--- src/rtl/qpu_ifu_ibus_arbt_if.sv ---
// Request/response bus shared by the IFU, loader and memory sides of the
// instruction-bus arbiter. The master issues requests and accepts responses.
interface qpu_ifu_ibus_arbt_if #(
   parameter int AW = 32,
   parameter int DW = 32
);
   logic          req_valid;
   logic          req_ready;
   logic          req_read;
   logic [AW-1:0] req_addr;
   logic [DW-1:0] req_wdata;
   logic          rsp_valid;
   logic          rsp_ready;
   logic [DW-1:0] rsp_rdata;

   modport master (
      output req_valid, req_read, req_addr, req_wdata, rsp_ready,
      input  req_ready, rsp_valid, rsp_rdata
   );

   modport slave (
      input  req_valid, req_read, req_addr, req_wdata, rsp_ready,
      output req_ready, rsp_valid, rsp_rdata
   );
endinterface

--- src/rtl/qpu_ifu_ibus_arbt.sv ---
// Shares the single instruction-memory port between the IFU fetch channel and
// the host program loader; one transaction outstanding, response routed to its owner.
module qpu_ifu_ibus_arbt #(
   parameter int AW = 32,
   parameter int DW = 32
) (
   input  logic                  clk_i,
   input  logic                  rst_i,
   input  logic                  ldr_prio_i,
   input  logic                  ifu_block_i,
   output logic                  arb_busy_o,
   qpu_ifu_ibus_arbt_if.slave    ifu_bus,
   qpu_ifu_ibus_arbt_if.slave    ldr_bus,
   qpu_ifu_ibus_arbt_if.master   mem_bus
);

   typedef enum logic [1:0] {
      ST_IDLE    = 2'd0,
      ST_IFU_OUT = 2'd1,
      ST_LDR_OUT = 2'd2
   } state_e;

   state_e        state_q, state_d;
   logic          last_ifu_q, last_ifu_d;
   logic          ldr_wr_q, ldr_wr_d;

   logic          ldr_win_s;
   logic          ifu_sel_s;
   logic          ldr_sel_s;
   logic          ifu_req_ready_s;
   logic          ldr_req_ready_s;
   logic          cmd_valid_s;
   logic          cmd_read_s;
   logic [AW-1:0] cmd_addr_s;
   logic [DW-1:0] cmd_wdata_s;
   logic          mem_rsp_ready_s;
   logic          ifu_rsp_valid_s;
   logic [DW-1:0] ifu_rsp_instr_s;
   logic          ldr_rsp_valid_s;
   logic [DW-1:0] ldr_rsp_rdata_s;

   // IFU requests are always reads; its write-side fields carry nothing.
   logic          ifu_unused_s;
   assign ifu_unused_s = ^{ifu_bus.req_read, ifu_bus.req_wdata};

   // State, arbitration history and loader write flag.
   always_ff @(posedge clk_i) begin
      if (rst_i) begin
         state_q    <= ST_IDLE;
         last_ifu_q <= 1'b1;
         ldr_wr_q   <= 1'b0;
      end else begin
         state_q    <= state_d;
         last_ifu_q <= last_ifu_d;
         ldr_wr_q   <= ldr_wr_d;
      end
   end

   // Selection, command mux, response routing and next state.
   always_comb begin
      state_d         = state_q;
      last_ifu_d      = last_ifu_q;
      ldr_wr_d        = ldr_wr_q;
      ldr_win_s       = 1'b0;
      ifu_sel_s       = 1'b0;
      ldr_sel_s       = 1'b0;
      ifu_req_ready_s = 1'b0;
      ldr_req_ready_s = 1'b0;
      cmd_valid_s     = 1'b0;
      cmd_read_s      = 1'b0;
      cmd_addr_s      = '0;
      cmd_wdata_s     = '0;
      mem_rsp_ready_s = 1'b0;
      ifu_rsp_valid_s = 1'b0;
      ifu_rsp_instr_s = '0;
      ldr_rsp_valid_s = 1'b0;
      ldr_rsp_rdata_s = '0;

      if (rst_i) begin
         // Outputs stay at their zero defaults while reset is held.
         state_d    = ST_IDLE;
         last_ifu_d = 1'b1;
         ldr_wr_d   = 1'b0;
      end else begin
         case (state_q)
            ST_IDLE: begin
               ldr_win_s = ldr_bus.req_valid & (ldr_prio_i | last_ifu_q);
               ifu_sel_s = ifu_bus.req_valid & ~ifu_block_i & ~ldr_win_s;
               ldr_sel_s = ldr_bus.req_valid & ~ifu_sel_s;

               // IFU ready deliberately ignores IFU valid to keep its req/rsp path loop-free.
               ifu_req_ready_s = ~ifu_block_i & ~ldr_win_s & mem_bus.req_ready;
               ldr_req_ready_s = ~ifu_sel_s & mem_bus.req_ready;
               cmd_valid_s     = ifu_sel_s | ldr_sel_s;

               if (ifu_sel_s) begin
                  cmd_read_s  = 1'b1;
                  cmd_addr_s  = ifu_bus.req_addr;
                  cmd_wdata_s = '0;
               end else if (ldr_sel_s) begin
                  cmd_read_s  = ldr_bus.req_read;
                  cmd_addr_s  = ldr_bus.req_addr;
                  cmd_wdata_s = ldr_bus.req_wdata;
               end else begin
                  cmd_read_s  = 1'b0;
                  cmd_addr_s  = '0;
                  cmd_wdata_s = '0;
               end

               if (cmd_valid_s && mem_bus.req_ready) begin
                  last_ifu_d = ifu_sel_s;
                  ldr_wr_d   = ldr_sel_s & ~ldr_bus.req_read;
                  state_d    = ifu_sel_s ? ST_IFU_OUT : ST_LDR_OUT;
               end else begin
                  state_d    = ST_IDLE;
               end
            end

            ST_IFU_OUT: begin
               ifu_rsp_valid_s = mem_bus.rsp_valid;
               ifu_rsp_instr_s = mem_bus.rsp_rdata;
               mem_rsp_ready_s = ifu_bus.rsp_ready;
               if (mem_bus.rsp_valid && ifu_bus.rsp_ready) begin
                  state_d = ST_IDLE;
               end else begin
                  state_d = ST_IFU_OUT;
               end
            end

            ST_LDR_OUT: begin
               ldr_rsp_valid_s = mem_bus.rsp_valid;
               // A write ack carries no data; whatever the memory drives is masked.
               ldr_rsp_rdata_s = ldr_wr_q ? '0 : mem_bus.rsp_rdata;
               mem_rsp_ready_s = ldr_bus.rsp_ready;
               if (mem_bus.rsp_valid && ldr_bus.rsp_ready) begin
                  state_d = ST_IDLE;
               end else begin
                  state_d = ST_LDR_OUT;
               end
            end

            default: begin
               state_d = ST_IDLE;
            end
         endcase
      end
   end

   assign ifu_bus.req_ready = ifu_req_ready_s;
   assign ifu_bus.rsp_valid = ifu_rsp_valid_s;
   assign ifu_bus.rsp_rdata = ifu_rsp_instr_s;

   assign ldr_bus.req_ready = ldr_req_ready_s;
   assign ldr_bus.rsp_valid = ldr_rsp_valid_s;
   assign ldr_bus.rsp_rdata = ldr_rsp_rdata_s;

   assign mem_bus.req_valid = cmd_valid_s;
   assign mem_bus.req_read  = cmd_read_s;
   assign mem_bus.req_addr  = cmd_addr_s;
   assign mem_bus.req_wdata = cmd_wdata_s;
   assign mem_bus.rsp_ready = mem_rsp_ready_s;

   assign arb_busy_o = ~rst_i & (state_q != ST_IDLE);

endmodule

--- src/flat_wrapper.sv ---
// flat-port wrapper written by rule: the top's interface ports become plain ports
module qpu_ifu_ibus_arbt_flat 
#(
   parameter int AW = 32,
   parameter int DW = 32
)
  (clk_i, rst_i, ldr_prio_i, ifu_block_i, arb_busy_o, ifu_bus_req_valid, ifu_bus_req_read, ifu_bus_req_addr, ifu_bus_req_wdata, ifu_bus_rsp_ready, ifu_bus_req_ready, ifu_bus_rsp_valid, ifu_bus_rsp_rdata, ldr_bus_req_valid, ldr_bus_req_read, ldr_bus_req_addr, ldr_bus_req_wdata, ldr_bus_rsp_ready, ldr_bus_req_ready, ldr_bus_rsp_valid, ldr_bus_rsp_rdata, mem_bus_req_valid, mem_bus_req_read, mem_bus_req_addr, mem_bus_req_wdata, mem_bus_rsp_ready, mem_bus_req_ready, mem_bus_rsp_valid, mem_bus_rsp_rdata);
  qpu_ifu_ibus_arbt_if #(.AW(AW), .DW(DW)) ifu_bus_i ();
  qpu_ifu_ibus_arbt_if #(.AW(AW), .DW(DW)) ldr_bus_i ();
  qpu_ifu_ibus_arbt_if #(.AW(AW), .DW(DW)) mem_bus_i ();
  input  logic clk_i;
  input  logic rst_i;
  input  logic ldr_prio_i;
  input  logic ifu_block_i;
  output logic arb_busy_o;
  input wire logic [$bits(ifu_bus_i.req_valid)-1:0] ifu_bus_req_valid;
  input wire logic [$bits(ifu_bus_i.req_read)-1:0] ifu_bus_req_read;
  input wire logic [$bits(ifu_bus_i.req_addr)-1:0] ifu_bus_req_addr;
  input wire logic [$bits(ifu_bus_i.req_wdata)-1:0] ifu_bus_req_wdata;
  input wire logic [$bits(ifu_bus_i.rsp_ready)-1:0] ifu_bus_rsp_ready;
  output wire logic [$bits(ifu_bus_i.req_ready)-1:0] ifu_bus_req_ready;
  output wire logic [$bits(ifu_bus_i.rsp_valid)-1:0] ifu_bus_rsp_valid;
  output wire logic [$bits(ifu_bus_i.rsp_rdata)-1:0] ifu_bus_rsp_rdata;
  input wire logic [$bits(ldr_bus_i.req_valid)-1:0] ldr_bus_req_valid;
  input wire logic [$bits(ldr_bus_i.req_read)-1:0] ldr_bus_req_read;
  input wire logic [$bits(ldr_bus_i.req_addr)-1:0] ldr_bus_req_addr;
  input wire logic [$bits(ldr_bus_i.req_wdata)-1:0] ldr_bus_req_wdata;
  input wire logic [$bits(ldr_bus_i.rsp_ready)-1:0] ldr_bus_rsp_ready;
  output wire logic [$bits(ldr_bus_i.req_ready)-1:0] ldr_bus_req_ready;
  output wire logic [$bits(ldr_bus_i.rsp_valid)-1:0] ldr_bus_rsp_valid;
  output wire logic [$bits(ldr_bus_i.rsp_rdata)-1:0] ldr_bus_rsp_rdata;
  output wire logic [$bits(mem_bus_i.req_valid)-1:0] mem_bus_req_valid;
  output wire logic [$bits(mem_bus_i.req_read)-1:0] mem_bus_req_read;
  output wire logic [$bits(mem_bus_i.req_addr)-1:0] mem_bus_req_addr;
  output wire logic [$bits(mem_bus_i.req_wdata)-1:0] mem_bus_req_wdata;
  output wire logic [$bits(mem_bus_i.rsp_ready)-1:0] mem_bus_rsp_ready;
  input wire logic [$bits(mem_bus_i.req_ready)-1:0] mem_bus_req_ready;
  input wire logic [$bits(mem_bus_i.rsp_valid)-1:0] mem_bus_rsp_valid;
  input wire logic [$bits(mem_bus_i.rsp_rdata)-1:0] mem_bus_rsp_rdata;
  assign ifu_bus_i.req_valid = ifu_bus_req_valid;
  assign ifu_bus_i.req_read = ifu_bus_req_read;
  assign ifu_bus_i.req_addr = ifu_bus_req_addr;
  assign ifu_bus_i.req_wdata = ifu_bus_req_wdata;
  assign ifu_bus_i.rsp_ready = ifu_bus_rsp_ready;
  assign ifu_bus_req_ready = ifu_bus_i.req_ready;
  assign ifu_bus_rsp_valid = ifu_bus_i.rsp_valid;
  assign ifu_bus_rsp_rdata = ifu_bus_i.rsp_rdata;
  assign ldr_bus_i.req_valid = ldr_bus_req_valid;
  assign ldr_bus_i.req_read = ldr_bus_req_read;
  assign ldr_bus_i.req_addr = ldr_bus_req_addr;
  assign ldr_bus_i.req_wdata = ldr_bus_req_wdata;
  assign ldr_bus_i.rsp_ready = ldr_bus_rsp_ready;
  assign ldr_bus_req_ready = ldr_bus_i.req_ready;
  assign ldr_bus_rsp_valid = ldr_bus_i.rsp_valid;
  assign ldr_bus_rsp_rdata = ldr_bus_i.rsp_rdata;
  assign mem_bus_req_valid = mem_bus_i.req_valid;
  assign mem_bus_req_read = mem_bus_i.req_read;
  assign mem_bus_req_addr = mem_bus_i.req_addr;
  assign mem_bus_req_wdata = mem_bus_i.req_wdata;
  assign mem_bus_rsp_ready = mem_bus_i.rsp_ready;
  assign mem_bus_i.req_ready = mem_bus_req_ready;
  assign mem_bus_i.rsp_valid = mem_bus_rsp_valid;
  assign mem_bus_i.rsp_rdata = mem_bus_rsp_rdata;
  qpu_ifu_ibus_arbt #(.AW(AW), .DW(DW)) u_core (.clk_i(clk_i), .rst_i(rst_i), .ldr_prio_i(ldr_prio_i), .ifu_block_i(ifu_block_i), .arb_busy_o(arb_busy_o), .ifu_bus(ifu_bus_i), .ldr_bus(ldr_bus_i), .mem_bus(mem_bus_i));
endmodule
--- config.mk ---
export PLATFORM = ihp-sg13g2
export DESIGN_NAME = qpu_ifu_ibus_arbt_flat
export DESIGN_NICKNAME = d
export VERILOG_FILES = /design/src/rtl/qpu_ifu_ibus_arbt_if.sv /design/src/rtl/qpu_ifu_ibus_arbt.sv /design/src/flat_wrapper.sv
export SDC_FILE = /design/constraint.sdc
export NUM_CORES = 1
export LEC_CHECK = 0
export ABC_AREA = 1
export BUFFER_PORTS_ARGS = -buffer_cell sg13g2_buf_2
export CELL_PAD_IN_SITES_DETAIL_PLACEMENT = 0
export CELL_PAD_IN_SITES_GLOBAL_PLACEMENT = 1
export CORE_ASPECT_RATIO = 1.4
export CORE_MARGIN = 20
export CORE_UTILIZATION = 18
export CTS_CLUSTER_DIAMETER = 40
export DETAILED_ROUTE_END_ITERATION = 8
export PLACE_DENSITY = 0.84
export SKIP_LAST_GASP = 1
export SLEW_MARGIN = 20
export SYNTH_ARGS = -nofsm -noshare
export SYNTH_HDL_FRONTEND = slang
export SYNTH_SLANG_ARGS = --single-unit
--- constraint.sdc ---
create_clock -name clk_i -period 1.25 [get_ports clk_i]
set_clock_uncertainty 0.15 [all_clocks]
set_input_delay 0.1875 -clock clk_i [delete_from_list [all_inputs] [get_ports clk_i]]
set_output_delay 0.1875 -clock clk_i [all_outputs]
set_load 0.05 [all_outputs]
# [After elaboration in Yosys (flattened, before gate mapping)]
# Index checks and enable logic that the tools add are counted.
[classes] n_eq_ne=2 n_bitwise=16 muxes=34 reduce_logical=6
[ops] cell="2-to-1 mux 32 bit" n=13
[ops] cell="2-to-1 mux 1 bit" n=16
[ops] cell="bitwise AND 1 bit" n=9
[ops] cell="2-to-1 mux 2 bit" n=3
[ops] cell="one-hot mux 2 bit (3 select lines)" n=1
[ops] cell="inverter 1 bit" n=5
[ops] cell="logical AND 1 bit" n=3
[ops] cell="== test 2 x 1 -> 1 bit, second input constant" n=1
[ops] cell="== test 2 bit, second input constant" n=1
[ops] cell="logical NOT 2 bit" n=1
[ops] cell="OR 1 bit" n=2
[ops] cell="one-hot mux 1 bit (2 select lines)" n=1
[ops] cell="AND reduction 2 bit" n=1
[ops] cell="nonzero test 2 bit" n=1
[totals] out_inout_bits=136 word_cells=61 input_bits=172 regBits=4

# [Logic depth before layout (Yosys ltp)]
# Gate-level depths: netlist of run 1.
[logic_depth] depth_word=10 mapped_depth=8 depth_no_buf=7

# [Least setup slack after synthesis of run 1]
# OpenSTA, ideal clock, no wires.
[synth_path] path_kind="flip-flop to output port" startpoint="register u_core.state_q[0]" endpoint="output mem_bus_req_read" arrival_time_ps=1164 setup_slack_ps=-251 stages_incl_launch_ff=6 n_path_buf=0 required_ps=912 cell_sequence="dfrbpq_1 -> nor2_1 -> nand2_1 -> nor2_1 -> inv_1 -> a21oi_1"
[synth_between] elab_chain_cells=3
[synth_rtl] element="start: declaration" line_no="qpu_ifu_ibus_arbt.sv:23" source="state_e state_q, state_d;"
[synth_rtl] element="start signal: assignment" line_no="qpu_ifu_ibus_arbt.sv:53" source="state_q <= state_d;"
[synth_rtl] element="logical NOT 2 bit" line_no="qpu_ifu_ibus_arbt.sv:85" source="case (state_q)"
[synth_rtl] element="2-to-1 mux 1 bit" line_no="qpu_ifu_ibus_arbt.sv:85"
[synth_rtl] element="2-to-1 mux 1 bit" line_no="qpu_ifu_ibus_arbt.sv:79" source="if (rst_i) begin"
[synth_rtl] element="end: declaration" line_no="flat_wrapper.sv:33" source="output wire logic [$bits(mem_bus_i.req_read)-1:0] mem_bus_req_read;"
# Every way passes these cells.

# [Worst setup path in the final report of run 1]
[layout_path] startpoint="register u_core.last_ifu_q" endpoint="output mem_bus_req_wdata[9]"
[layout_between] elab_chain_cells=10
[layout_rtl] element="start: declaration" line_no="qpu_ifu_ibus_arbt.sv:24" source="logic last_ifu_q, last_ifu_d;"
[layout_rtl] element="start signal: assignment" line_no="qpu_ifu_ibus_arbt.sv:54" source="last_ifu_q <= last_ifu_d;"
[layout_rtl] element="OR 1 bit *" line_no="qpu_ifu_ibus_arbt.sv:87" source="ldr_win_s = ldr_bus.req_valid & (ldr_prio_i | last_ifu_q);"
[layout_rtl] element="bitwise AND 1 bit *" line_no="qpu_ifu_ibus_arbt.sv:87"
[layout_rtl] element="inverter 1 bit *" line_no="qpu_ifu_ibus_arbt.sv:88" source="ifu_sel_s = ifu_bus.req_valid & ~ifu_block_i & ~ldr_win_s;"
[layout_rtl] element="bitwise AND 1 bit *" line_no="qpu_ifu_ibus_arbt.sv:88"
[layout_rtl] element="inverter 1 bit" line_no="qpu_ifu_ibus_arbt.sv:89" source="ldr_sel_s = ldr_bus.req_valid & ~ifu_sel_s;"
[layout_rtl] element="bitwise AND 1 bit" line_no="qpu_ifu_ibus_arbt.sv:89"
[layout_rtl] element="2-to-1 mux 32 bit" line_no="qpu_ifu_ibus_arbt.sv:100" source="end else if (ldr_sel_s) begin"
[layout_rtl] element="2-to-1 mux 32 bit *" line_no="qpu_ifu_ibus_arbt.sv:96" source="if (ifu_sel_s) begin"
[layout_rtl] element="2-to-1 mux 32 bit *" line_no="qpu_ifu_ibus_arbt.sv:85"
[layout_rtl] element="2-to-1 mux 32 bit *" line_no="qpu_ifu_ibus_arbt.sv:79"
[layout_rtl] element="end: declaration" line_no="flat_wrapper.sv:35" source="output wire logic [$bits(mem_bus_i.req_wdata)-1:0] mem_bus_req_wdata;"
# Every way passes the cells marked *; elsewhere a longest branch is shown, timed or not.

==> flow_metrics.py, run 1 <==
metrics = {
    "logic_synthesis": {
        "dominantRegCellSynth": "dfrbpq_1",
        "syn_inst": 339,
        "synth.yosys.seq_area_share_pct": 6.33,
        "postSynthRegisterBits": 4,
        "syn-cell-area_um2": 3100,
        "synth.lib_cells_used.distinct": 21,
        "avgSynthCellArea_um2": 9.14,
        "ys_warn_count": 1,
    },
    "sta": {
        "timing.final.crit_share_pct": 115,
        "drv_fanout": 0,
        "setup_viol_count_final": 129,
        "slew-limit-headroom_pct": 91.1,
        "grt_setup_unrepaired": "yes",
        "setup_total_negative_slack_ps": -14720,
        "timing.fmax_ghz": 0.693,
        "crit_path_setup_slack_layout_ps": -193,
        "final-max-slew-violation-count": 0,
        "max_slew.worst_pin.slew_ps": 223,
        "final_hold_viol_count": 0,
        "final.min_clock_period_ps": 1440,
    },
    "placement": {
        "place_congestion": 0.644,
        "portBuffers": 274,
        "numPlacedInstances": 668,
        "dpl.hpwl_um": 15400,
    },
    "die": {
        "die-area_um2": 29400,
        "tap_cell_count": 0,
        "initial_utilization_pct": 18.6,
        "die-width_um": 151,
        "num_rows": 40,
        "core_um2": 16700,
        "design.portCount": 308,
        "floorplan.die.height_um": 195,
    },
    "worst_setup_path": {
        "critPathMostFrequentCell": "buf_8",
        "timing_worst_setup_path_type": "register to output port",
        "ff2ff_setup_slack_ps": 130,
        "cp-end-kind": "output port",
        "required_ps": 910,
        "start_kind": "register",
        "worst-endpoint-arrival_ps": 1110,
        "critical_path.cell_chain": "inv_2 > nand2_2 > nand2_2 > nand3_1 > buf_8 > nand2_2 > buf_8 > buf_8 > nor3_2 > buf_8",
        "cp_slowest_stage_delay_ps": 180,
        "critPathSlowestCell": "dfrbpq_2",
        "worstPathMaxFanout": 7,
    },
    "cells_and_area": {
        "antenna-diode-count": 0,
        "post_route_cells_drive_above_1_share_pct": 72.5,
        "finish.utilization_pct": 56.6,
        "num-nets-final": 857,
        "syn2layout_area_growth_pct": 205,
        "layout.cells.non_filler": 683,
    },
    "routing": {
        "routed_wire_per_std_cell_um": 30.7,
        "vias": 3419,
        "drt-initial-drc-count": 189,
        "vias_per_cell": 5.01,
        "router_iterations_before_antenna_repair": 4,
        "wirelength_um": 21000,
        "final_antenna_net_count": 0,
        "drc": 0,
    },
    "power_and_ir_drop": {
        "p_per_area_nw_per_um2": 175,
        "power.static_leakage_nw": 611,
        "cell_internal_pwr_uw": 974,
        "switchingPower_uw": 682,
        "vdd_ir_drop_max_mv": 2.23,
        "total_power_mw": 1.66,
        "share_seq_of_total_power_pct": 11.2,
        "pwr-share-comb_pct": 75.5,
        "swShare_pct": 41.2,
        "share_clk_of_total_power_pct": 13.3,
    },
    "grt": {
        "wire_length_of_the_first_global_routing_pass_um": 28400,
        "antenna_found_initial": 0,
        "pin_count_of_the_biggest_net_entering_global_routing": 9,
        "global_route.overflow_total": 0,
        "grt.total_usage_pct": 8.81,
        "first_global_vias": 3394,
    },
    "clock_tree": {
        "cts_num_sinks": 4,
        "path_clk_slew_ps": 20,
        "numCtsBuffers": 3,
        "cts_tree": "done",
        "cts-root-to-sink-buffers": 2,
        "cts_root_buf": "buf_8",
        "ctsHtreeMaxLevel": 1,
        "cts-hold-fix-buffers": 0,
        "worst_skew_pair_latency_ps": 120,
    },
    "run_status": {
        "violations_in_the_final_reports": "setup timing",
        "status": "complete, but fails checks",
    },
    "min_path": {
        "hold_path_class": "input pin to register",
    },
    "job": {
        "max-cap-violations": 0,
    },
}
==> cell type report <==
| type | count | area [µm²] |
|---|---|---|
| multi-input cells | 226 | 2600 |
| clock buffers | 3 | 70.8 |
| fillers | 854 | 7240 |
| tie cells | 4 | 29.0 |
| flip-flops and latches | 4 | 201 |
| repair buffers | 366 | 6080 |
| inverters | 80 | 463 |
==> layer usage <==
layer	share of wire, %	routed length [µm]	vias to the layer above	track usage [%]
Metal5	0.20	43	-	0
Metal4	2.5	531	8	0.211
Metal3	44	9190	114	13.7
Metal2	53	11200	1568	22.1
Metal1	-	-	1729	-
==> repair_timing <==
item / in CTS / in global routing
setup buffers: 11 / 4
gates cloned: 0 / 0
endpoints found under the setup margin: 133 / 132
pin swaps: 13 / 35
gates resized for setup: 304 / 53
==> cell usage in the layout, fill, tap and decap left out, drive strengths merged <==
| cell | n |
|---|---|
| a21o | 1 |
| nor4 | 1 |
| buf | 369 |
| nand4 | 1 |
| nor3 | 35 |
| inv | 80 |
| nand2 | 39 |
| a21oi | 36 |
| nor2 | 72 |
| nand3 | 34 |
| tiehi | 4 |
| o21ai | 5 |
| nand3b | 1 |
| dfrbpq | 4 |
| a22oi | 1 |
==> cells in the mapped netlist, drive strengths merged (4+ instances only) <==
cell / n / share of area, %
buf: 28 / 12
inv: 80 / 14
nor2: 72 / 17
dfrbpq: 4 / 6.3
nor3: 35 / 17
a21oi: 36 / 11
nand3: 34 / 10
nand2: 39 / 9.4
o21ai: 5 / 1.5
==> flip-flops by register name, summed over array words and instances (netlist names) <==
signal             count
u_core.last_ifu_q      1
u_core.ldr_wr_q        1
u_core.state_q         2
==> power groups by stage <==
stage          Combinational [mW]  Clock (mW)  Sequential, mW
2_1_floorplan               0.523           0           0.183
3_3_place_gp                0.872           0           0.183
3_5_place_dp                0.887           0           0.183
4_1_cts                      1.15       0.223           0.184
5_1_grt                      1.31       0.228           0.185
6_report                     1.25       0.221           0.185
==> cell families (layout without fill, tap and decap cells) <==
| logic type | count (synthesis) | count (layout) | synth area share (%) |
|---|---|---|---|
| and+or+nand+nor | 183 | 183 | 54.6 |
| buffers and inverters | 108 | 449 | 26.1 |
| AOI/OAI and AO/OA | 43 | 43 | 12.8 |
| DFF | 4 | 4 | 6.33 |
| other | 1 | 4 | 0.234 |
==> through the flow <==
step                hold slack [ps]  instance area (µm²)  worst slack, ps
detailed placement              175                 6550             -192
global route                    182                 9450             -280
floorplan                      90.2                 3580             -159
finish                          163                 9450             -193
global placement                154                 6550             -186
CTS                             162                 8940             -182
==> worst max-delay path, delay by kind of cell (launching register included) <==
| kind | cells | cell delay, ps |
|---|---|---|
| buffers and inverters | 5 | 450 |
| DFF | 1 | 180 |
| and+or+nand+nor | 5 | 350 |
==> path summary, 6_finish.rpt <==
check,from,to,depth (start not counted)
worst max register to register,u_core.state_q[0]$_SDFF_PP0_,u_core.state_q[0]$_SDFF_PP0_,7
worst min register to register,u_core.ldr_wr_q$_SDFFE_PP0P_,u_core.ldr_wr_q$_SDFFE_PP0P_,2
worst max-delay path,u_core.last_ifu_q$_SDFFE_PP1P_,mem_bus_req_wdata[9],10
worst min-delay path,ldr_bus_req_read,u_core.ldr_wr_q$_SDFFE_PP0P_,4
(Power assumes the default switching activity.)
==> run 2, diff against run 1 <==
--- a/constraint.sdc
+++ b/constraint.sdc
@@ -3,3 +3,3 @@
 set_input_delay 0.1875 -clock clk_i [delete_from_list [all_inputs] [get_ports clk_i]]
 set_output_delay 0.1875 -clock clk_i [all_outputs]
-set_load 0.05 [all_outputs]
+set_load 0.01 [all_outputs]
==> run 2 against run 1 <==
  * The run still ends with setup timing unresolved
  * Sequential share of layout area increased by 0.58 points
  * Critical path depth fell by 2
  * Register-to-register slack about the same
==> flow_metrics.py, run 2 (synthesized netlist as in run 1, its figures left out) <==
metrics = {
    "run_status": {
        "status": "complete, but fails checks",
        "violations_in_the_final_reports": "setup timing",
    },
    "clock_tree": {
        "cts_root_buf": "buf_8",
        "cts-hold-fix-buffers": 0,
        "worst_skew_pair_latency_ps": 120,
        "numCtsBuffers": 3,
        "cts_tree": "done",
        "cts-root-to-sink-buffers": 2,
        "path_clk_slew_ps": 20,
        "cts_num_sinks": 4,
        "ctsHtreeMaxLevel": 1,
    },
    "grt": {
        "first_global_vias": 3099,
        "antenna_found_initial": 0,
        "global_route.overflow_total": 0,
        "wire_length_of_the_first_global_routing_pass_um": 23200,
        "grt.total_usage_pct": 7.09,
        "pin_count_of_the_biggest_net_entering_global_routing": 9,
    },
    "cells_and_area": {
        "layout.area.seq_um2": 201,
        "num-nets-final": 849,
        "largest_register_ffs": 2,
        "antenna-diode-count": 0,
        "filler_cells": 1046,
        "layout_commonest_cell": "buf_2",
        "multi_input_comb_area_um2": 2570,
        "most_frequent_cells_in_the_layout": "buf_2, inv_1, nor2_2",
        "post_route_cells_drive_above_1_share_pct": 72.3,
        "syn2layout_area_growth_pct": 139,
        "top_register": "u_core.state_q",
        "layout_top_registers": "u_core.state_q (2), u_core.last_ifu_q (1), u_core.ldr_wr_q (1)",
    },
    "sta": {
        "setup_viol_count_final": 98,
        "timing.hold.ws_ps": 155,
        "slew-limit-headroom_pct": 91.5,
        "crit_path_setup_slack_layout_ps": -134,
        "timing.fmax_ghz": 0.722,
        "final.min_clock_period_ps": 1380,
        "max_slew.worst_pin.slew_ps": 213,
        "grt_setup_unrepaired": "yes",
        "drv_fanout": 0,
        "timing.final.crit_share_pct": 111,
        "final_hold_viol_count": 0,
        "final-max-slew-violation-count": 0,
    },
    "worst_setup_path": {
        "cp-end-kind": "output port",
        "r2r_start": "u_core.last_ifu_q$_SDFFE_PP1P_",
        "ff2ff_setup_slack_ps": 130,
        "start_kind": "register",
        "critical_path.cell_chain": "buf_2 > buf_8 > nor2_2 > nand3b_1 > buf_8 > buf_8 > nor2_1 > buf_2",
        "worstPathMaxFanout": 7,
        "critical_path.top_delay_family": "buffers and inverters",
        "critPathMostFrequentCell": "buf_8",
        "worst-endpoint-arrival_ps": 1050,
        "buffers_and_inverters_on_the_worst_path": 5,
        "cp_slowest_stage_delay_ps": 190,
        "required_ps": 910,
        "timing_worst_setup_path_type": "register to output port",
        "setup.worst_path.start": "u_core.state_q[0]$_SDFF_PP0_",
        "critPathSlowestCell": "dfrbpq_2",
    },
    "min_path": {
        "hp-start": "ldr_bus_req_read",
        "hold_path_class": "input pin to register",
    },
    "die": {
        "num_rows": 40,
        "tap_cell_count": 0,
        "die-area_um2": 29400,
        "initial_utilization_pct": 18.6,
        "design.portCount": 308,
        "floorplan.die.height_um": 195,
        "core_um2": 16700,
        "die-width_um": 151,
    },
    "routing": {
        "wirelength_um": 18000,
        "routedLengthmetal2_um": 8850,
        "final_antenna_net_count": 0,
        "wl_metal4_um": 355,
        "drc": 0,
        "vias": 3205,
        "vias_per_cell": 4.75,
        "router_iterations_before_antenna_repair": 4,
        "routed_wire_per_std_cell_um": 26.7,
        "drt-initial-drc-count": 123,
        "metal3_length_um": 8790,
    },
    "placement": {
        "place_congestion": 0.652,
        "portBuffers": 274,
        "dpl.hpwl_um": 15000,
    },
    "power_and_ir_drop": {
        "total_power_mw": 1.21,
        "pwr-share-comb_pct": 66.5,
        "power.static_leakage_nw": 653,
        "switchingPower_uw": 427,
        "cell_internal_pwr_uw": 785,
        "swShare_pct": 35.2,
        "share_seq_of_total_power_pct": 15.3,
        "p_per_area_nw_per_um2": 164,
        "share_clk_of_total_power_pct": 18.2,
        "vdd_ir_drop_max_mv": 2.19,
    },
    "job": {
        "max-cap-violations": 0,
    },
}
==> run 2: repair_timing <==
item | 4_1_cts | 5_1_grt
setup endpoints to repair | 125 | 130
gates resized for setup | 64 | 136
setup buffers | 8 | 15
pin swaps | 23 | 22
==> run 2: metrics by stage <==
stage                     cells  TNS [ps]  util, %  cell area, µm²  setup WS, ps
after CTS                   661     -5100     38.4            6410          -103
after floorplan             342         0        -            3120           112
after global routing        675    -14890     44.4            7410          -193
after detailed placement    650     -9020     35.5            5930          -238
final                       675     -8230     44.4            7410          -134
after global placement      649     -6210     35.5            5920          -199
==> run 2: worst reg2reg max path: cells and delay by family (launching register included) <==
family                 cells  stage delay, ps
AND/OR/NAND/NOR            4             250
buffers and inverters      5             370
AO/OA/AOI/OAI              1              60
flip-flops                 1             180
==> run 2: final cells by class <==
type / instances / share of cell area (%)
clock buffers: 3 / 0.954
repair buffers: 358 / 55.0
tie cells: 4 / 0.392
flip-flops and latches: 4 / 2.72
multi-input cells: 226 / 34.7
inverters: 80 / 6.17
==> run 2: final timing paths <==
check	end	cells after the start
max	ldr_bus_rsp_rdata[18]	8
min	u_core.ldr_wr_q$_SDFFE_PP0P_	4
max reg2reg	u_core.state_q[0]$_SDFF_PP0_	10
min reg2reg	u_core.ldr_wr_q$_SDFFE_PP0P_	2
==> run 2: power by group through the flow <==
stage	Combinational [mW]	Clock (mW)	Sequential, mW
4_1_cts	0.672	0.224	0.185
3_5_place_dp	0.610	0	0.183
6_report	0.806	0.221	0.185
3_3_place_gp	0.598	0	0.183
2_1_floorplan	0.267	0	0.182
5_1_grt	0.861	0.230	0.186
==> run 2: layer usage <==
metal	part of all wire [%]	track usage, %	up-vias
Metal5	0	0	-
Metal4	2.0	0	0
Metal3	49	12.8	79
Metal2	49	15.7	1409
Metal1	-	-	1717
==> run 3, diff against run 2 <==
ABC_AREA = default   (was 1)
CORE_UTILIZATION = 17   (was 18)
PLACE_DENSITY = 0.86   (was 0.84)
==> run 3 against run 2 <==
  * The flow still finishes with violations (setup timing)
  * Critical path depth is 1 lower
  * Final cell count fell by 8.0%
  * Count of clock-buffer cells in the layout stayed put
  * Sequential power hardly changed
  * Clock power is essentially flat
  * Via count down 6.8%
  * Total power shrank 6.6%
  * Global-route usage grew 0.42 points
  * Register-to-register slack worse by 180 ps
  * Combinational power fell by 9.7%
  * Largest power group unchanged
  * Highest routed layer unchanged
==> flow_metrics.py, run 3 <==
metrics = {
    "logic_synthesis": {
        "synth_top_area_share_pct": 33.1,
        "postSynthRegisterBits": 4,
        "synth.lib_cells_used.distinct": 23,
        "syn_inst": 269,
        "synth.yosys.seq_area_share_pct": 7.22,
        "ys_top_cells_by_area": "and2_1, a21oi_1, nand3_1",
        "syn-cell-area_um2": 2710,
        "avgSynthCellArea_um2": 10.1,
        "ys_warn_count": 1,
        "post_synth_most_frequent_cells": "and2_1, a21oi_1, nand2_1, nand3_1, buf_8",
        "synth.largest_area_cell": "and2_1",
        "dominantRegCellSynth": "dfrbpq_1",
        "synth_most_common_cell": "and2_1",
    },
    "die": {
        "floorplan.die.height_um": 189,
        "num_rows": 38,
        "design.portCount": 308,
        "core_um2": 15300,
        "tap_cell_count": 0,
        "die-area_um2": 27800,
        "die-width_um": 147,
        "initial_utilization_pct": 17.7,
    },
    "worst_setup_path": {
        "ff2ff_setup_slack_ps": -50,
        "cp-end-kind": "output port",
        "crit-reg2reg-capture": "u_core.last_ifu_q$_SDFFE_PP1P_",
        "r2r_start": "u_core.last_ifu_q$_SDFFE_PP1P_",
        "worstPathMaxFanout": 8,
        "required_ps": 910,
        "worst_setup_path_endpoint": "mem_bus_req_wdata[9]",
        "critPathSlowestCell": "dfrbpq_2",
        "worst-path-stages": 7,
        "setup.worst_path.start": "u_core.state_q[1]$_SDFF_PP0_",
        "timing_worst_setup_path_type": "register to output port",
        "critical_path.top_delay_family": "simple AND/OR/NAND/NOR gates",
        "rr_worst_depth": 13,
        "cp_slowest_stage_delay_ps": 190,
        "start_kind": "register",
        "worst-endpoint-arrival_ps": 1030,
        "critical_path.cell_chain": "nand2b_1 > nor3_2 > and2_2 > buf_8 > buf_16 > and2_1 > buf_2",
        "buffers_and_inverters_on_the_worst_path": 3,
    },
    "power_and_ir_drop": {
        "share_clk_of_total_power_pct": 19.4,
        "cell_internal_pwr_uw": 781,
        "share_seq_of_total_power_pct": 16.3,
        "switchingPower_uw": 351,
        "swShare_pct": 31.0,
        "pwr-share-comb_pct": 64.3,
        "power.static_leakage_nw": 600,
        "p_per_area_nw_per_um2": 170,
        "vdd_ir_drop_max_mv": 1.25,
    },
    "run_status": {
        "violations_in_the_final_reports": "setup timing",
        "status": "complete, but fails checks",
    },
    "cells_and_area": {
        "finish.utilization_pct": 43.6,
        "most_frequent_cells_in_the_layout": "buf_2, and2_1, buf_1",
        "antenna-diode-count": 0,
        "layout.cells.non_filler": 621,
        "largest_register_ffs": 2,
        "post_route_cells_drive_above_1_share_pct": 60.5,
        "layout_commonest_cell": "buf_2",
        "layout_top_registers": "u_core.state_q (2), u_core.last_ifu_q (1), u_core.ldr_wr_q (1)",
        "top_register": "u_core.state_q",
        "num-nets-final": 795,
        "syn2layout_area_growth_pct": 146,
    },
    "clock_tree": {
        "cts_root_buf": "buf_8",
        "numCtsBuffers": 3,
        "cts-root-to-sink-buffers": 2,
        "path_clk_slew_ps": 20,
        "cts_num_sinks": 4,
        "cts_tree": "done",
        "cts-hold-fix-buffers": 0,
        "worst_skew_pair_latency_ps": 120,
        "ctsHtreeMaxLevel": 1,
    },
    "grt": {
        "first_global_vias": 2971,
        "grt.total_usage_pct": 7.51,
        "pin_count_of_the_biggest_net_entering_global_routing": 9,
        "antenna_found_initial": 0,
        "wire_length_of_the_first_global_routing_pass_um": 22900,
        "global_route.overflow_total": 0,
    },
    "min_path": {
        "hp-start": "ldr_bus_req_read",
        "hold_path_class": "input pin to register",
    },
    "sta": {
        "timing.fmax_ghz": 0.733,
        "final.min_clock_period_ps": 1360,
        "timing.final.crit_share_pct": 109,
        "crit_path_setup_slack_layout_ps": -113,
        "drv_fanout": 0,
        "max_slew.worst_pin.slew_ps": 157,
        "setup_viol_count_final": 127,
        "final-max-slew-violation-count": 0,
        "final_hold_viol_count": 0,
        "slew-limit-headroom_pct": 93.7,
        "grt_setup_unrepaired": "yes",
    },
    "routing": {
        "routedLengthmetal2_um": 7900,
        "vias": 2987,
        "routed_wire_per_std_cell_um": 27.3,
        "metal3_length_um": 8850,
        "drt-initial-drc-count": 119,
        "route.top_layer_used": "Metal4",
        "wirelength_um": 16900,
        "vias_per_cell": 4.81,
        "wl_metal4_um": 201,
        "drc": 0,
        "router_iterations_before_antenna_repair": 4,
        "final_antenna_net_count": 0,
    },
    "job": {
        "max-cap-violations": 0,
    },
    "placement": {
        "place_congestion": 0.657,
        "portBuffers": 274,
        "dpl.hpwl_um": 14500,
        "preCtsSetupSlack_ps": -201,
        "numPlacedInstances": 581,
    },
}
==> run 3: cell types whose count changed after synthesis, sizes merged, moves of 2 or more <==
cell,before,now
o21ai,5,3
inv,80,4
nor3,35,4
nor2,72,5
nor2b,0,4
nand2b,0,3
nor4,1,3
and2,0,99
==> run 3: how the worst min path moves through the flow <==
stage               cells after the start  slack (ps)                            to
detailed placement                      2         170  u_core.ldr_wr_q$_SDFFE_PP0P_
finish                                  3         140  u_core.ldr_wr_q$_SDFFE_PP0P_
global placement                        2         160  u_core.ldr_wr_q$_SDFFE_PP0P_
floorplan                               2         140  u_core.ldr_wr_q$_SDFFE_PP0P_
global route                            3         160  u_core.ldr_wr_q$_SDFFE_PP0P_
CTS                                     3         140  u_core.ldr_wr_q$_SDFFE_PP0P_
==> run 3: layout make-up <==
| class | count | area (µm²) |
|---|---|---|
| sequential | 4 | 201 |
| multi-input combinational | 233 | 2250 |
| tie | 4 | 29.0 |
| inverter | 4 | 38.1 |
| fill | 1018 | 8630 |
| clock buffer | 3 | 70.8 |
| timing repair buffer | 373 | 4090 |
==> run 3: kinds of logic (layout without fill, tap and decap cells) <==
group | after synthesis | count (layout) | share of synthesized area [%]
other | 1 | 4 | 0.268
buffers and inverters | 31 | 380 | 16.2
DFF | 4 | 4 | 7.22
and+or+nand+nor | 191 | 191 | 62.1
AOI/OAI and AO/OA | 42 | 42 | 14.2
==> run 3: per-layer routing <==
metal / track usage, % / up-vias
Metal3: 13.5 / 44
Metal5: 0 / -
Metal2: 16.8 / 1359
Metal1: - / 1584
Metal4: 0 / 0
==> run 3: power groups by stage <==
stage / sequential, mW / clock, mW / combinational [mW]
finish: 0.185 / 0.220 / 0.728
global route: 0.185 / 0.228 / 0.776
CTS: 0.183 / 0.223 / 0.669
detailed placement: 0.183 / 0 / 0.555
global placement: 0.183 / 0 / 0.543
floorplan: 0.185 / 0 / 0.228
==> run 3: worst min-delay path, stage by stage <==
cell and delay, ps:
buf_2 60, nand3b_1 70, a21oi_1 60
==> run 3: timing repair <==
action                     4_1_cts  5_1_grt
cloned                           0        0
setup endpoints to repair      125      133
resized for setup               65       44
pin swaps                       82       66
setup buffers                   35        9
==> run 3: through the flow <==
step	hold slack (ps)	power, mW	setup TNS [ps]	area (µm²)
2_1_floorplan	141	0.413	0	2730
3_3_place_gp	165	0.726	-3390	5540
3_5_place_dp	168	0.738	-5070	5540
4_1_cts	137	1.07	-9260	6340
5_1_grt	158	1.19	-17290	6680
6_report	143	1.13	-9490	6680
